## src/rtl/alu_pkg.sv

```systemverilog
// Shared definitions for the ALU arbiter: opcodes, FSM state encoding and the flag bundle.
// Latency: n/a (types and constants only).
// Backpressure: n/a.
package alu_pkg;

  localparam logic [2:0] OP_ADD = 3'b000;
  localparam logic [2:0] OP_SUB = 3'b001;
  localparam logic [2:0] OP_AND = 3'b010;
  localparam logic [2:0] OP_OR  = 3'b011;
  localparam logic [2:0] OP_XOR = 3'b100;
  localparam logic [2:0] OP_NOT = 3'b101;
  localparam logic [2:0] OP_SHL = 3'b110;
  localparam logic [2:0] OP_ABS = 3'b111;

  typedef enum logic [1:0] {
    IDLE = 2'd0,
    EXEC = 2'd1,
    RESP = 2'd2
  } state_t;

  typedef struct packed {
    logic carry;
    logic sign;
    logic over;
    logic zero;
  } flags_t;

endpackage

```

## src/rtl/alu_core.sv

```systemverilog
// 8-bit ALU datapath: add, sub, and, or, xor, not, shl, abs with carry/sign/over/zero flags.
// Latency: purely combinational.
// Backpressure: none; the caller registers the outputs.
// Ports: i_op opcode, i_a/i_b operands, o_result, o_carry/o_sign/o_over/o_zero flags.
module alu_core
  import alu_pkg::*;
(
  input  logic [2:0] i_op,
  input  logic [7:0] i_a,
  input  logic [7:0] i_b,
  output logic [7:0] o_result,
  output logic       o_carry,
  output logic       o_sign,
  output logic       o_over,
  output logic       o_zero
);

  logic [8:0] w_sum;
  logic [7:0] w_res;
  logic       w_carry;
  logic       w_over;

  always_comb begin
    w_sum   = '0;
    w_res   = '0;
    w_carry = 1'b0;
    w_over  = 1'b0;
    case (i_op)
      OP_ADD: begin
        w_sum   = {1'b0, i_a} + {1'b0, i_b};
        w_res   = w_sum[7:0];
        w_carry = w_sum[8];
        w_over  = (i_a[7] == i_b[7]) && (w_res[7] != i_a[7]);
      end
      OP_SUB: begin
        // Subtract as A + ~B + 1 so carry-out reads as "no borrow".
        w_sum   = {1'b0, i_a} + {1'b0, ~i_b} + 9'd1;
        w_res   = w_sum[7:0];
        w_carry = w_sum[8];
        w_over  = (i_a[7] != i_b[7]) && (w_res[7] != i_a[7]);
      end
      OP_AND:  w_res = i_a & i_b;
      OP_OR:   w_res = i_a | i_b;
      OP_XOR:  w_res = i_a ^ i_b;
      OP_NOT:  w_res = ~i_a;
      OP_SHL:  w_res = {i_a[6:0], 1'b0};
      // abs(0x80) wraps back to 0x80, the natural two's complement result.
      OP_ABS:  w_res = i_a[7] ? (~i_a + 8'd1) : i_a;
      default: w_res = '0;
    endcase
  end

  assign o_result = w_res;
  assign o_carry  = w_carry;
  assign o_over   = w_over;
  assign o_sign   = w_res[7];
  assign o_zero   = (w_res == 8'd0);

endmodule

```

## src/rtl/alu_arbiter.sv

```systemverilog
// Shares one alu_core among N_REQ requesters; round-robin grant, one operation in flight.
// Latency: accept at edge t, registered response valid from edge t+1; >= 3 cycles per operation.
// Backpressure: response held stable until rsp_ready; no request accepted outside IDLE.
// Ports: clk/rst (sync, active-high); req_valid/req_ready/req_op/req_a/req_b packed per requester;
//        rsp_valid/rsp_ready handshake with rsp_id, rsp_data and rsp_carry/sign/over/zero flags.
// Build option: define ALU_FIXED_PRIO_EN for fixed priority (lowest index wins, pointer held at 0).
module alu_arbiter
  import alu_pkg::*;
#(
  parameter int N_REQ = 4,
  parameter int ID_W  = 2
) (
  input  logic                 clk,
  input  logic                 rst,
  input  logic [N_REQ-1:0]     req_valid,
  output logic [N_REQ-1:0]     req_ready,
  input  logic [3*N_REQ-1:0]   req_op,
  input  logic [8*N_REQ-1:0]   req_a,
  input  logic [8*N_REQ-1:0]   req_b,
  output logic                 rsp_valid,
  input  logic                 rsp_ready,
  output logic [ID_W-1:0]      rsp_id,
  output logic [7:0]           rsp_data,
  output logic                 rsp_carry,
  output logic                 rsp_sign,
  output logic                 rsp_over,
  output logic                 rsp_zero
);

  state_t          r_state;
  state_t          w_state_nxt;
  logic [ID_W-1:0] r_ptr;
  logic [2:0]      r_op;
  logic [7:0]      r_a;
  logic [7:0]      r_b;
  logic [ID_W-1:0] r_id;
  logic [7:0]      r_data;
  flags_t          r_flags;
  logic            r_rsp_valid;

  logic [2:0]      w_op_arr [N_REQ];
  logic [7:0]      w_a_arr  [N_REQ];
  logic [7:0]      w_b_arr  [N_REQ];

  logic [ID_W-1:0] w_gnt;
  logic            w_gnt_vld;
  logic [ID_W:0]   w_cand_sum;
  logic [ID_W-1:0] w_cand;
  logic            w_accept;

  logic [7:0]      w_res;
  flags_t          w_flags;

  for (genvar gi = 0; gi < N_REQ; gi++) begin : g_unpack
    assign w_op_arr[gi] = req_op[3*gi +: 3];
    assign w_a_arr[gi]  = req_a[8*gi +: 8];
    assign w_b_arr[gi]  = req_b[8*gi +: 8];
  end

  // Scan from the pointer, wrapping modulo N_REQ; first valid wins.
  // In fixed-priority builds the pointer stays at 0, so this is lowest-index-first.
  always_comb begin
    w_gnt      = '0;
    w_gnt_vld  = 1'b0;
    w_cand_sum = '0;
    w_cand     = '0;
    for (int k = 0; k < N_REQ; k++) begin
      w_cand_sum = {1'b0, r_ptr} + (ID_W+1)'(k);
      if (w_cand_sum >= (ID_W+1)'(N_REQ)) begin
        w_cand_sum = w_cand_sum - (ID_W+1)'(N_REQ);
      end
      w_cand = w_cand_sum[ID_W-1:0];
      if (!w_gnt_vld && req_valid[w_cand]) begin
        w_gnt_vld = 1'b1;
        w_gnt     = w_cand;
      end
    end
  end

  assign w_accept = (r_state == IDLE) && w_gnt_vld;

`ifndef ALU_FIXED_PRIO_EN
  logic [ID_W:0]   w_ptr_sum;
  logic [ID_W-1:0] w_ptr_nxt;

  always_comb begin
    w_ptr_sum = {1'b0, w_gnt} + (ID_W+1)'(1);
    w_ptr_nxt = w_ptr_sum[ID_W-1:0];
    if (w_ptr_sum == (ID_W+1)'(N_REQ)) begin
      w_ptr_nxt = '0;
    end
  end
`endif

  // FSM state register.
  always_ff @(posedge clk) begin
    if (rst) begin
      r_state <= IDLE;
    end else begin
      r_state <= w_state_nxt;
    end
  end

  // Next state and the combinational grant strobe.
  always_comb begin
    w_state_nxt = r_state;
    req_ready   = '0;
    case (r_state)
      IDLE: begin
        if (w_gnt_vld) begin
          req_ready[w_gnt] = 1'b1;
          w_state_nxt      = EXEC;
        end
      end
      EXEC: w_state_nxt = RESP;
      RESP: begin
        if (rsp_ready) begin
          w_state_nxt = IDLE;
        end
      end
      default: w_state_nxt = IDLE;
    endcase
  end

  alu_core u_alu_core (
    .i_op     (r_op),
    .i_a      (r_a),
    .i_b      (r_b),
    .o_result (w_res),
    .o_carry  (w_flags.carry),
    .o_sign   (w_flags.sign),
    .o_over   (w_flags.over),
    .o_zero   (w_flags.zero)
  );

  always_ff @(posedge clk) begin
    if (rst) begin
      r_ptr       <= '0;
      r_op        <= '0;
      r_a         <= '0;
      r_b         <= '0;
      r_id        <= '0;
      r_data      <= '0;
      r_flags     <= '0;
      r_rsp_valid <= 1'b0;
    end else begin
      if (w_accept) begin
        r_op <= w_op_arr[w_gnt];
        r_a  <= w_a_arr[w_gnt];
        r_b  <= w_b_arr[w_gnt];
        r_id <= w_gnt;
`ifdef ALU_FIXED_PRIO_EN
        r_ptr <= '0;
`else
        r_ptr <= w_ptr_nxt;
`endif
      end
      if (r_state == EXEC) begin
        r_data      <= w_res;
        r_flags     <= w_flags;
        r_rsp_valid <= 1'b1;
      end else if ((r_state == RESP) && rsp_ready) begin
        r_rsp_valid <= 1'b0;
      end
    end
  end

  assign rsp_valid = r_rsp_valid;
  assign rsp_id    = r_id;
  assign rsp_data  = r_data;
  assign rsp_carry = r_flags.carry;
  assign rsp_sign  = r_flags.sign;
  assign rsp_over  = r_flags.over;
  assign rsp_zero  = r_flags.zero;

endmodule

```

## config.mk

```make
export PLATFORM = asap7
export DESIGN_NAME = alu_arbiter
export DESIGN_NICKNAME = d
export VERILOG_FILES = /design/src/rtl/alu_pkg.sv /design/src/rtl/alu_core.sv /design/src/rtl/alu_arbiter.sv
export SDC_FILE = /design/constraint.sdc
export NUM_CORES = 1
export LEC_CHECK = 0
export BUFFER_PORTS_ARGS = -buffer_cell BUFx4_ASAP7_75t_R
export CORE_AREA = 1.2 1.2 8.1 15
export CORNER = TC
export CTS_CLUSTER_DIAMETER = 25
export DETAILED_ROUTE_END_ITERATION = 8
export DIE_AREA = 0 0 9.3 16.2
export PLACE_DENSITY = 0.92
export SLEW_MARGIN = 20
export SYNTH_ARGS = -nofsm -noshare
export SYNTH_HDL_FRONTEND = slang
export SYNTH_SLANG_ARGS = --single-unit
```

## constraint.sdc

```tcl
# times in ps, capacitances in fF
create_clock -name clk -period 935 [get_ports clk]
set_clock_uncertainty 10 [all_clocks]
set_input_delay 93.5 -clock clk [delete_from_list [all_inputs] [get_ports clk]]
set_output_delay 93.5 -clock clk [all_outputs]
set_load 1 [all_outputs]
```

# [After elaboration in Yosys (flattened, before gate mapping)]
# Index checks and enable logic that the tools add are counted.
[classes] addsub=12 magnitude_cmp=11 n_eq_ne=16 mux=43 n_bitwise=6 reduce_logical=16
[op_table] operator="one-hot mux 8 bit (8 select lines)" n=1
[op_table] operator="two-way mux 8 bit" n=5
[op_table] operator="binary-select mux 8 bit (select 2 bit)" n=2
[op_table] operator="two-way mux 2 bit" n=11
[op_table] operator="adder 8 x 8 -> 9 bit" n=2
[op_table] operator="inverter 8 bit" n=2
[op_table] operator="equality test 3 bit (second input constant)" n=5
[op_table] operator="< comparator 2 x 3 -> 1 bit (second input constant)" n=5
[op_table] operator=">= comparator 3 bit (second input constant)" n=4
[op_table] operator="two-way mux 1 bit" n=11
[op_table] operator="adder 9 x 1 -> 9 bit (second input constant)" n=1
[op_table] operator="adder 8 x 1 -> 8 bit (second input constant)" n=1
[op_table] operator="AND 8 bit" n=1
[op_table] operator="binary-select mux 1 bit (select 2 bit)" n=4
[op_table] operator="logical AND 1 bit" n=8
[op_table] operator="logical NOT 8 bit" n=1
[op_table] operator="two-way mux 4 bit" n=2
[op_table] operator="bitwise OR 8 bit" n=1
[op_table] operator="subtractor 2 x 1 -> 2 bit (second input constant)" n=4
[op_table] operator="XOR 8 bit" n=1
[op_table] operator="adder 2 x 1 -> 3 bit (second input constant)" n=2
[op_table] operator="adder 2 x 2 -> 3 bit (second input constant)" n=2
[op_table] operator="binary-select mux 3 bit (select 2 bit)" n=1
[op_table] operator="equality test 3 x 2 -> 1 bit (second input constant)" n=2
[op_table] operator="other kinds (18)" n=25
[word_totals] reg_bits=38 input_bits=83 out_inout_bits=19 word_cells=116

# [Logic depth before layout (Yosys ltp)]
# Gate-level depths: netlist of run 1.
[depth] depth_word=20 depth_mapped=11 ltp_nobuf=10

# [Cells and area by module]
# A second synthesis of run 1 with hierarchy kept.
[unflattened] cells_unflattened=572 area_unflattened_um2=68.526
[by_module_without_submodules] mod="alu_arbiter" n_inst=1 cells_per_inst=358 area_each_um2=45.723 seq_area_each_um2=11.081
[by_module_without_submodules] mod="alu_core" n_inst=1 cells_per_inst=214 area_each_um2=22.803 seq_area_each_um2=0.000

# [Least setup slack after synthesis of run 1]
# OpenSTA, ideal clock, no wires.
[synth_path] path_kind="register to register" start="register r_a[0]" end="register r_flags (netlist bit rsp_zero)" setup_ps=20.5 arrival_ps=350.5 required_time_ps=904.5 setup_slack_ps=554.0 path_stages_with_launch=12 n_path_buf=1 period_less_slack_ps=381.0 cell_sequence="DFFHQNx1 > BUFx2 > NOR2x1 > FAx1 > MAJx2 > MAJx2 > MAJx2 > OA21x2 > XNOR2x2 > OA21x2 > OA21x2 > AO32x1"
[synth_via] elab_chain_cells=5 word_cells_on_any_way=11 cone_classes="4 x add/sub; 2 x mux; 4 x bitwise; 1 x reduce/logical"
[synth_lines] item="start, declared" line="alu_arbiter.sv:34" text="logic [7:0] r_a;"
[synth_lines] item="start signal, assigned" line="alu_arbiter.sv:149" text="r_a <= w_a_arr[w_gnt];"
[synth_lines] item="parallel branches: the longest is 3 deep, another holds adder 8 x 8 -> 9 bit"
[synth_lines] item="one-hot mux 8 bit (8 select lines) (*)" line="alu_core.sv:28" text="case (i_op)"
[synth_lines] item="logical NOT 8 bit (*)" line="alu_core.sv:57" text="assign o_zero = (w_res == 8'd0);"
[synth_lines] item="end signal, assigned" line="alu_arbiter.sv:160" text="r_flags <= w_flags;"
[synth_lines] item="end, declared" line="alu_arbiter.sv:38" text="flags_t r_flags;"
# Every way passes the cells marked *.
# A chain may end at the register's enable or synchronous reset.

# [Final worst setup path of run 1]
[layout_path] start="register r_ptr[1]" end="output port req_ready[2]"
[layout_via] elab_chain_cells=20 word_cells_on_any_way=44 cone_classes="7 x add/sub; 6 x order compare; 24 x mux; 7 x reduce/logical"
[layout_lines] item="start, declared" line="alu_arbiter.sv:32" text="logic [ID_W-1:0] r_ptr;"
[layout_lines] item="start signal, assigned" line="alu_arbiter.sv:155" text="r_ptr <= w_ptr_nxt;"
[layout_lines] item="parallel branches: the longest is 18 deep, another holds adder 2 x 1 -> 3 bit"
[layout_lines] item="two-way mux 4 bit (*)" line="alu_arbiter.sv:110" text="if (w_gnt_vld) begin"
[layout_lines] item="two-way mux 4 bit (*)" line="alu_arbiter.sv:108" text="case (r_state)"
[layout_lines] item="end, declared" line="alu_arbiter.sv:16" text="output logic [N_REQ-1:0] req_ready,"
# Every way passes the cells marked *. The select of a mux whose other input is x is not followed.

==> results of run 1 <==
[worst register-to-register path: cells and delay by family (launching register included)]
kind            cells  stage delay, ps
flops               1             126
buf+inv             1              83
compound gates      3             100
simple gates        4             151
[kinds of logic (layout without fill, tap and decap cells)]
family | count (synthesis) | count (layout) | share of synthesized area (%)
fa+ha+maj | 14 | 14 | 3.54
xor+xnor | 20 | 20 | 5.99
compound gates | 165 | 165 | 36.8
simple gates | 137 | 137 | 22.9
flops | 37 | 37 | 20.0
buf+inv | 88 | 152 | 10.8
[stage by stage]
step	cells	worst slack, ps
global placement	617	457
global route	625	416
finish	625	435
CTS	625	434
floorplan	461	554
detailed placement	617	452
[state kept, by name (all words and copies together), names as in the netlist]
name	flops
r_a	8
r_b	8
rsp_data	8
r_op	3
r_ptr	2
r_state	2
rsp_id	2
rsp_carry	1
rsp_over	1
rsp_valid	1
rsp_zero	1
[layer usage]
layer	global-route usage (%)	vias up
M7	0	-
M6	0	0
M5	4.63	2
M4	3.84	65
M3	23.9	269
M2	14.0	2293
M1	-	1788
[where the power goes]
| group | switching (uW) | internal, uW | total [uW] |
|---|---|---|---|
| sequential | 20.7 | 58.5 | 79.2 |
| combinational | 63.8 | 85.9 | 150 |
| clock | 16.3 | 11.8 | 28.1 |
[placed cells by master (no fill, tap or decap), types with 3 or more instances in the layout]
cell type / instances
AO32x1: 3
OA222x2: 3
AO221x1: 3
AND3x1: 16
OAI21x1: 5
BUFx4: 106
INVx1: 38
OA22x2: 4
AOI21x1: 7
OA211x2: 45
INVx2: 3
OR4x1: 4
XOR2x2: 8
MAJx2: 13
OR2x2: 5
AND2x2: 32
AO21x1: 51
DFFHQNx1: 37
NAND2x1: 48
AOI211x1: 4
NOR2x1: 10
OA21x2: 13
XNOR2x2: 10
OR3x1: 16
AO222x2: 19
[area by class of cell]
class / instances / area (um2)
tap: 100 / 2.92
fill: 483 / 28.4
clock inverter: 2 / 0.175
sequential: 37 / 10.8
inverter: 41 / 1.84
clock buffer: 6 / 0.583
timing repair buffer: 103 / 10.5
multi-input combinational: 336 / 37.4
[worst max path at each step]
stage                       from  slack (ps)  cells after the start            to
global placement    req_valid[0]         457                      8  req_ready[2]
floorplan                 r_a[0]         554                     11      rsp_zero
global route            r_ptr[1]         416                      9  req_ready[2]
CTS                     r_ptr[1]         434                      9  req_ready[2]
detailed placement  req_valid[0]         452                      8  req_ready[2]
finish                  r_ptr[1]         435                      7  req_ready[2]
==> reports/metrics.cfg, run 1 <==
[clock_network]
cts.repair.resized = 0
max-clock-path-buffers = 2
clk_transition_reported_paths_ps = 24
cts_hold_buffers = 0
numCtsBuffers = 5
clockRootBuffer = BUFx4
cts_tree = done
cts.repair_timing.setup_buffer_count = 0
tritoncts_sinks = 37
clkLatencyLatePin_ps = 57
htree_num_levels = 2

[detailed_routing]
totalWireLength_mm = 1.20
m3RoutedLength_um = 691
remaining_routing_drc_violations = 0
initialDrtViolationCount = 110
vias = 4417
wl_m2_um = 326
routed-wl-m4_um = 110
routed_wire_length_per_instance_um = 1.92
detail_route.first_pass.iterations = 4
antenna_left = 0
vias_per_cell = 7.07

[worst_setup_path]
cp_data_required_time_ps = 832
timing.critical_path.fanout_max = 23
end_kind = output port
worstReg2RegEnd = rsp_zero
worst_path_largest_cell_delay_ps = 77
worstPathArrival_ps = 397
critPathBufInv = 2
critPathSlowestCell = NOR2x1
timing.critical_path.cells = INVx1 > AO21x1 > NAND2x1 > OA211x2 > NOR2x1 > AND3x1 > BUFx4
kind_of_critical_path = reg -> out
worst_reg2reg_path_length_in_cells = 8
reg2reg_slack_ps = 462
rr_startpoint = r_op[1]
worstSetupStartpointType = flop
timing.critical_path.max_delay_family = simple AND/OR/NAND/NOR gates

[timing]
max-slew-margin-rel_pct = 45.2
setup_viol = 0
max_freq_mhz = 2000
min_period_ps = 500
slew_violations = 0
timing.setup.tns_ps = 0
finalHoldViolations = 0
hold-worst-slack_ps = 47.8
tightest_slew_ps = 176
timing.final.crit_share_pct = 53.5
rsz0062_at_grt = no

[placement]
port_buffers = 101
place.gp.congestion = 0.522
dp.final_hpwl_mm = 1.02
placedInstanceArea_um2 = 63.4

[logic_synthesis]
ys_async_sr_fraction_pct = 0
synth.avg_cell_area_um2 = 0.117
synth.top_cell.area_share_pct = 20.0
synth_area_um2 = 54.0
yosys_register_bits = 37
dominantRegCellSynth = DFFHQNx1
synthCells = 461
most_instantiated_library_cell_after_synthesis = AO21x1
synth.top_cells.by_area = DFFHQNx1, OA211x2, AO21x1
yosysWarnings = 1
synth_top_area_cell = DFFHQNx1
syn_nets = 545
ys_seq_area_share_pct = 20.0
yosys-top-cells-count = AO21x1, NAND2x1, OA211x2, INVx1, DFFHQNx1
synth.lib_cells_used.distinct = 39

[die]
core-area_um2 = 92.6
num_rows = 50
die-area_um2 = 151
die_h_um = 16.2
starting_density_of_the_core_pct = 58.3
ios = 102
chipWidth_um = 9.30

[power_and_ir_drop]
leakage_uw = 0.0550
power.total_uw = 257
total_power_per_unit_cell_area_nw_per_um2 = 4010
ir_drop_v = 0.000999

[grt]
track_usage_pct = 9.68
grt_pass1_vias = 4422
grt_max_degree = 40
globalRoute.totalOverflow = 0
grt_first_pass_wirelength_mm = 1.93

[final_layout]
drive_above_1_share_pct = 52.0
n_antenna_cell = 0
final_net_count = 608
finalCoreUtilization_pct = 69.3
stdcell_area_um2 = 64.2
area_growth_syn_to_layout_pct = 18.8

[worst_hold_path]
worst_case_hold_path_end_point = rsp_carry
min_delay_path_depth = 1
hold_start = rsp_carry
hold_path.class = reg -> reg

[job]
max_cap_viol_count = 0

[status]
outcome = finished clean

Note: power is estimated with default switching activity, not from simulation.
==> run 2: changes to the inputs <==
--- a/config.mk
+++ b/config.mk
@@ -5,13 +5,14 @@
 export SDC_FILE = /design/constraint.sdc
 export NUM_CORES = 1
 export LEC_CHECK = 0
+export ABC_AREA = 1
 export BUFFER_PORTS_ARGS = -buffer_cell BUFx4_ASAP7_75t_R
-export CORE_AREA = 1.2 1.2 8.1 15
+export CORE_AREA = 1.2 1.2 9.2 17.3
 export CORNER = TC
 export CTS_CLUSTER_DIAMETER = 25
 export DETAILED_ROUTE_END_ITERATION = 8
-export DIE_AREA = 0 0 9.3 16.2
-export PLACE_DENSITY = 0.92
+export DIE_AREA = 0 0 10.4 18.5
+export PLACE_DENSITY = 0.84
 export SLEW_MARGIN = 20
 export SYNTH_ARGS = -nofsm -noshare
 export SYNTH_HDL_FRONTEND = slang
==> constraint.sdc (replaced) <==
# times in ps, capacitances in fF
create_clock -name clk -period 440 [get_ports clk]
set_clock_uncertainty 10 [all_clocks]
set_input_delay 44 -clock clk [delete_from_list [all_inputs] [get_ports clk]]
set_output_delay 44 -clock clk [all_outputs]
set_load 1 [all_outputs]
==> run 2 against run 1 <==
  * Setup slack worse by 430 ps
  * Cell count rose by 28%
  * Routed wire length rose by 19%
  * Clock-buffer cell count rose by 1
  * Core utilization is 7.9 points lower
  * Die area grew 28%
  * First-iteration DRC count shrank 0.91%
  * Critical path depth up 7
  * Worst hold slack lost 44 ps
  * Sequential cell count is the same
  * Final area rose by 21%
  * Largest cell class unchanged
  * Synthesized cell count is 29% higher
==> reports/metrics.cfg, run 2 <==
[timing]
rsz0062_at_grt = yes  ; was no
timing.final.crit_share_pct = 98.3
timing.setup.tns_ps = 0  ; unchanged
finalHoldViolations = 0  ; unchanged
max-slew-margin-rel_pct = 65.4  ; was 45.2%
slew_violations = 0  ; unchanged
min_period_ps = 433
tightest_slew_ps = 111  ; was 176 ps
setup_viol = 0  ; unchanged
max_freq_mhz = 2310

[logic_synthesis]
syn_nets = 678  ; was 545
synthCells = 594  ; was 461
ys_seq_area_share_pct = 16.8  ; was 20.0%
yosys-top-cells-count = NAND2x1, AOI21x1, NOR2x1, INVx1, DFFHQNx1  ; was AO21x1, NAND2x1, OA211x2, INVx1, DFFHQNx1
synth.lib_cells_used.distinct = 31  ; was 39
ys_async_sr_fraction_pct = 0  ; unchanged
synth.top_cells.by_area = DFFHQNx1, AOI21x1, NAND2x1  ; was DFFHQNx1, OA211x2, AO21x1
synth.avg_cell_area_um2 = 0.108  ; was 0.117 um2
yosys_register_bits = 37  ; unchanged
dominantRegCellSynth = DFFHQNx1  ; unchanged
synth_area_um2 = 64.1  ; was 54.0 um2
synth_top_area_cell = DFFHQNx1  ; unchanged
most_instantiated_library_cell_after_synthesis = NAND2x1  ; was AO21x1
synth.top_cell.area_share_pct = 16.8  ; was 20.0%
yosysWarnings = 1  ; unchanged

[final_layout]
finalCoreUtilization_pct = 61.4  ; was 69.3%
mostFrequentLayoutCell = BUFx4  ; unchanged
post_layout_nonfiller_instances = 801  ; was 625
n_antenna_cell = 0  ; unchanged
fillCellCount = 690  ; was 483
area_growth_syn_to_layout_pct = 21.2  ; was 18.8%
layout.cells.most_common_list = BUFx4, NAND2x1, AOI21x1, NOR2x1, INVx1  ; was BUFx4, AO21x1, NAND2x1, OA211x2, INVx1
stdcell_area_um2 = 77.7  ; was 64.2 um2
drive_above_1_share_pct = 27.8  ; was 52.0%
final_net_count = 766  ; was 608

[die]
core-area_um2 = 126  ; was 92.6 um2
starting_density_of_the_core_pct = 50.7  ; was 58.3%
die-area_um2 = 192  ; was 151 um2
die_h_um = 18.5  ; was 16.2 um
ios = 102  ; unchanged
chipWidth_um = 10.4  ; was 9.30 um
num_rows = 59  ; was 50

[placement]
place.gp.congestion = 0.571  ; was 0.522
placed_cells_incl_taps = 781  ; was 617
dp.final_hpwl_mm = 1.18  ; was 1.02 mm
placedInstanceArea_um2 = 75.3  ; was 63.4 um2
port_buffers = 101  ; unchanged

[clock_network]
cts_tree = done  ; unchanged
clkLatencyLatePin_ps = 57  ; about the same
max-clock-path-buffers = 2  ; unchanged
clockRootBuffer = BUFx4  ; unchanged
cts_hold_buffers = 0  ; unchanged
numCtsBuffers = 5  ; unchanged
clk_transition_reported_paths_ps = 25  ; was 24 ps
htree_num_levels = 2  ; unchanged
tritoncts_sinks = 37  ; unchanged

[worst_setup_path]
kind_of_critical_path = reg -> out  ; unchanged
worstReg2RegEnd = r_b[2]  ; was rsp_zero
cp_data_required_time_ps = 386  ; was 832 ps
worstPathArrival_ps = 379  ; was 397 ps
reg2reg_slack_ps = 25  ; was 462 ps
worstSetupStartpointType = flop  ; unchanged
timing.critical_path.fanout_max = 3  ; was 23
worst_reg2reg_path_length_in_cells = 17  ; was 8
end_kind = output port  ; unchanged
rr_startpoint = r_ptr[0]  ; was r_op[1]

[detailed_routing]
vias = 5062  ; was 4417
initialDrtViolationCount = 109  ; was 110
remaining_routing_drc_violations = 0  ; unchanged
wl_m2_um = 468  ; was 326 um
totalWireLength_mm = 1.43  ; was 1.20 mm
detail_route.first_pass.iterations = 4  ; unchanged
vias_per_cell = 6.32  ; was 7.07
routed-wl-m4_um = 153  ; was 110 um
m3RoutedLength_um = 736  ; was 691 um
routed_wire_length_per_instance_um = 1.79  ; was 1.92 um
antenna_left = 0  ; unchanged

[job]
max_cap_viol_count = 0  ; unchanged

[worst_hold_path]
hold_path.class = in -> reg  ; was reg -> reg
worst_case_hold_path_end_point = r_b[3]  ; was rsp_carry
min_delay_path_depth = 3  ; was 1
hold_start = req_b[27]  ; was rsp_carry

[grt]
grt_max_degree = 39  ; was 40
globalRoute.totalOverflow = 0  ; unchanged
track_usage_pct = 8.99  ; was 9.68%
grt_pass1_vias = 4958  ; was 4422
grt_first_pass_wirelength_mm = 2.27  ; was 1.93 mm

[status]
outcome = finished clean  ; unchanged

run 2: final cells by class:
type | count | area (um2) | area share (%)
Clock inverter | 1 | 0.102 | 0.131
Multi-Input combinational cell | 455 | 47.2 | 60.7
Sequential cell | 37 | 10.8 | 13.9
Clock buffer | 7 | 0.831 | 1.07
Timing Repair Buffer | 119 | 12.5 | 16.0
Tap cell | 118 | 3.44 | 4.43
Inverter | 64 | 2.87 | 3.70
run 2: cell families (layout without fill, tap and decap cells):
logic type / Yosys count / after routing / synth area share, %
flip-flops: 37 / 37 / 16.8
AND/OR/NAND/NOR: 256 / 256 / 37.5
XOR/XNOR: 13 / 13 / 3.27
adder cells (fa/ha/maj): 2 / 2 / 0.523
AO/OA/AOI/OAI: 184 / 184 / 32.3
buffers and inverters: 102 / 191 / 9.57
run 2: routing by layer:
layer	part of all wire, %	global-route usage [%]	vias to the layer above
M7	0	0	-
M6	0	0	0
M5	5.1	3.32	0
M4	11	3.26	52
M3	51	19.1	281
M2	33	17.9	2629
M1	-	-	2100
run 2: worst max-delay path by stage:
stage | startpoint | endpoint | slack (ps) | depth (start not counted)
2_1_floorplan | r_ptr[0] | req_ready[3] | 87 | 12
3_3_place_gp | r_ptr[0] | req_ready[1] | 29 | 12
3_5_place_dp | r_ptr[0] | req_ready[1] | 24 | 12
4_1_cts | r_ptr[0] | req_ready[1] | 1 | 13
5_1_grt | r_ptr[0] | req_ready[3] | -6 | 14
6_report | r_ptr[0] | req_ready[3] | 7 | 14
run 2: through the flow:
step	hold WS, ps	worst slack [ps]
after CTS	3.82	1.08
after global routing	2.93	-5.76
after global placement	51.2	29.4
after detailed placement	54.3	24.0
final	4.15	7.36
after floorplan	43.1	86.9
run 2: repair_timing:
| action | in CTS | in global routing |
|---|---|---|
| pin swaps | 0 | 6 |
| setup endpoints to repair | 4 | 3 |
| setup buffers | 2 | 7 |
| resized for setup | 4 | 2 |
| gates cloned | 1 | 2 |
run 2: worst max-delay path: stages (launching register included):
cell and delay [ps]:
DFFHQNx2 69, BUFx3 24, NAND2x1 15, OAI21x1 17, INVx2 12, AND2x2 23, NAND2x1 10, NOR2x1 16
INVx1 13, NAND2x1 17, NAND2x2 16, BUFx3 23, INVx1 14, AND3x1 26, BUFx4 24
Power of run 2 is not shown: default switching activity piles up to over one toggle a cycle in this logic, so the estimate is an artifact.
==> run 3: changes to the inputs <==
--- a/config.mk
+++ b/config.mk
@@ -7,11 +7,13 @@
 export LEC_CHECK = 0
 export ABC_AREA = 1
 export BUFFER_PORTS_ARGS = -buffer_cell BUFx4_ASAP7_75t_R
-export CORE_AREA = 1.2 1.2 9.2 17.3
+export CELL_PAD_IN_SITES_DETAIL_PLACEMENT = 2
+export CELL_PAD_IN_SITES_GLOBAL_PLACEMENT = 2
+export CORE_AREA = 1.2 1.2 11.5 21.9
 export CORNER = TC
 export CTS_CLUSTER_DIAMETER = 25
 export DETAILED_ROUTE_END_ITERATION = 8
-export DIE_AREA = 0 0 10.4 18.5
+export DIE_AREA = 0 0 12.7 23.1
 export PLACE_DENSITY = 0.84
 export SLEW_MARGIN = 20
 export SYNTH_ARGS = -nofsm -noshare
==> run 3 against run 2 <==
  * Routed wire length rose by 32%
  * Non-clock buffer count up 6
  * Maximum frequency down 1.1%
  * Core utilization shrank 23 points
  * Global-route usage is 1.3 points lower
  * First-iteration DRC count decreased by 72%
  * Critical endpoint is now req_ready[1]
  * Die area up 52%
  * Worst hold slack worse by 0.84 ps
  * Cell count up 5.0%
  * Critical path depth down 2
  * Clock-buffer cell count unchanged
==> reports/metrics.cfg, run 3 (same netlist as run 2, synthesis figures left out) <==
[detailed_routing]
detail_route.first_pass.iterations = 2  ; was 4
vias = 5237  ; was 5062
initialDrtViolationCount = 30  ; was 109
routed_wire_length_per_instance_um = 2.24  ; was 1.79 um
vias_per_cell = 6.23  ; was 6.32
totalWireLength_mm = 1.88  ; was 1.43 mm
remaining_routing_drc_violations = 0  ; unchanged
antenna_left = 0  ; unchanged

[worst_setup_path]
rr_startpoint = r_ptr[0]  ; unchanged
cp_data_required_time_ps = 386  ; about the same
timing.critical_path.cells = BUFx3 > OA21x2 > AND2x4 > NAND2x2 > NOR2x1 > INVx1 > NAND2x1 > NAND2x2 > BUFx16f > OR2x2 > NOR2x1 > BUFx4f  ; was BUFx3 > NAND2x1 > OAI21x1 > INVx2 > AND2x2 > NAND2x1 > NOR2x1 > INVx1 > NAND2x1 > NAND2x2 > BUFx3 > INVx1 > AND3x1 > BUFx4
worstSetupStartpointType = flop  ; unchanged
critPathBufInv = 4  ; was 6
crit_start = r_ptr[0]  ; unchanged
critPathSlowestCell = DFFHQNx2  ; unchanged
end_kind = output port  ; unchanged
kind_of_critical_path = reg -> out  ; unchanged
timing.critical_path.max_delay_family = simple AND/OR/NAND/NOR gates  ; unchanged
worstPathArrival_ps = 383  ; was 379 ps
worst_path_largest_cell_delay_ps = 86  ; was 69 ps
timing.critical_path.fanout_max = 8  ; was 3

[timing]
setup_viol = 0  ; unchanged
min_period_ps = 437  ; was 433 ps
max_freq_mhz = 2290  ; was 2310 MHz
max-slew-margin-rel_pct = 63.9  ; was 65.4%
slew_violations = 0  ; unchanged
finalHoldViolations = 0  ; unchanged
timing.setup.tns_ps = 0  ; unchanged
rsz0062_at_grt = yes  ; unchanged
timing.final.crit_share_pct = 99.4  ; was 98.3%
final_critical_path_setup_slack_ps = 2.61  ; was 7.36 ps
tightest_slew_ps = 115  ; was 111 ps

[final_layout]
finalCoreUtilization_pct = 38.0  ; was 61.4%
layout.cells.most_common_list = BUFx4, NAND2x1, AOI21x1, NOR2x1, INVx1  ; unchanged
drive_above_1_share_pct = 29.3  ; was 27.8%
mostFrequentLayoutCell = BUFx4  ; unchanged
n_antenna_cell = 0  ; unchanged
area_growth_syn_to_layout_pct = 24.1  ; was 21.2%
final_net_count = 772  ; was 766

[clock_network]
clk_transition_reported_paths_ps = 27  ; was 25 ps
clockRootBuffer = BUFx4  ; unchanged
cts_tree = done  ; unchanged
tritoncts_sinks = 37  ; unchanged
cts_hold_buffers = 0  ; unchanged
htree_num_levels = 2  ; unchanged
clkLatencyLatePin_ps = 58  ; was 57 ps
numCtsBuffers = 5  ; unchanged
max-clock-path-buffers = 2  ; unchanged

[grt]
grt_pass1_vias = 5424  ; was 4958
globalRoute.totalOverflow = 0  ; unchanged
track_usage_pct = 7.71  ; was 8.99%
grt_first_pass_wirelength_mm = 2.89  ; was 2.27 mm
grt_max_degree = 37  ; was 39

[die]
die_h_um = 23.1  ; was 18.5 um
chipWidth_um = 12.7  ; was 10.4 um
core-area_um2 = 209  ; was 126 um2
num_rows = 76  ; was 59
die-area_um2 = 293  ; was 192 um2
starting_density_of_the_core_pct = 30.6  ; was 50.7%
ios = 102  ; unchanged

[placement]
port_buffers = 101  ; unchanged
dp.final_hpwl_mm = 1.56  ; was 1.18 mm
dp_worst_setup_slack_ps = 14.3  ; was 24.0 ps
place.gp.congestion = 0.572  ; was 0.571

[worst_hold_path]
hold_path.class = in -> reg  ; unchanged
hold_start = req_b[31]  ; was req_b[27]

[status]
outcome = finished clean  ; unchanged

[job]
max_cap_viol_count = 0  ; unchanged

## run 3: repair_timing
action	4_1_cts	5_1_grt
gates cloned	2	0
setup endpoints to repair	4	4
pin swaps	4	13
setup buffers	5	6
gates resized for setup	6	10
## run 3: final cells by class
cell class | instances | area, um2
clock inverters | 1 | 0.102
clock buffers | 7 | 0.831
repair buffers | 125 | 13.0
multi-input cells | 455 | 47.5
flip-flops and latches | 37 | 10.8
well taps | 152 | 4.43
inverters | 64 | 2.89
fillers | 1367 | 130
## run 3: tightest hold or removal path: stages
cell	delay (ps)
BUFx4	22
AOI21x1	12
AOI21x1	10
## run 3: path summary, 6_finish.rpt
| path | endpoint | cells after the start | slack [ps] |
|---|---|---|---|
| worst max-delay path | req_ready[1] | 12 | 3 |
| worst min-delay path | r_b[7] | 3 | 3 |
| worst max register to register | r_b[4] | 13 | 21 |
| worst min register to register | rsp_carry | 1 | 53 |
## run 3: metrics by stage
step           area [um2]  hold WS (ps)  instances
6_report             79.6          3.31        841
5_1_grt              79.6          2.77        841
4_1_cts              78.7          3.01        835
3_5_place_dp         76.7          52.9        820
3_3_place_gp         76.7          51.5        820
2_1_floorplan        64.1          43.1        594
## run 3: layer usage
metal  vias up  wire (um)  global-route usage (%)
M1        2112          -                       -
M2        2903        695                    15.7
M3         176       1040                    17.9
M4          46        103                    1.77
M5           0         42                    1.42
M6           0          0                       0
M7           -          0                       0
Power of run 3 is left out for the same reason.
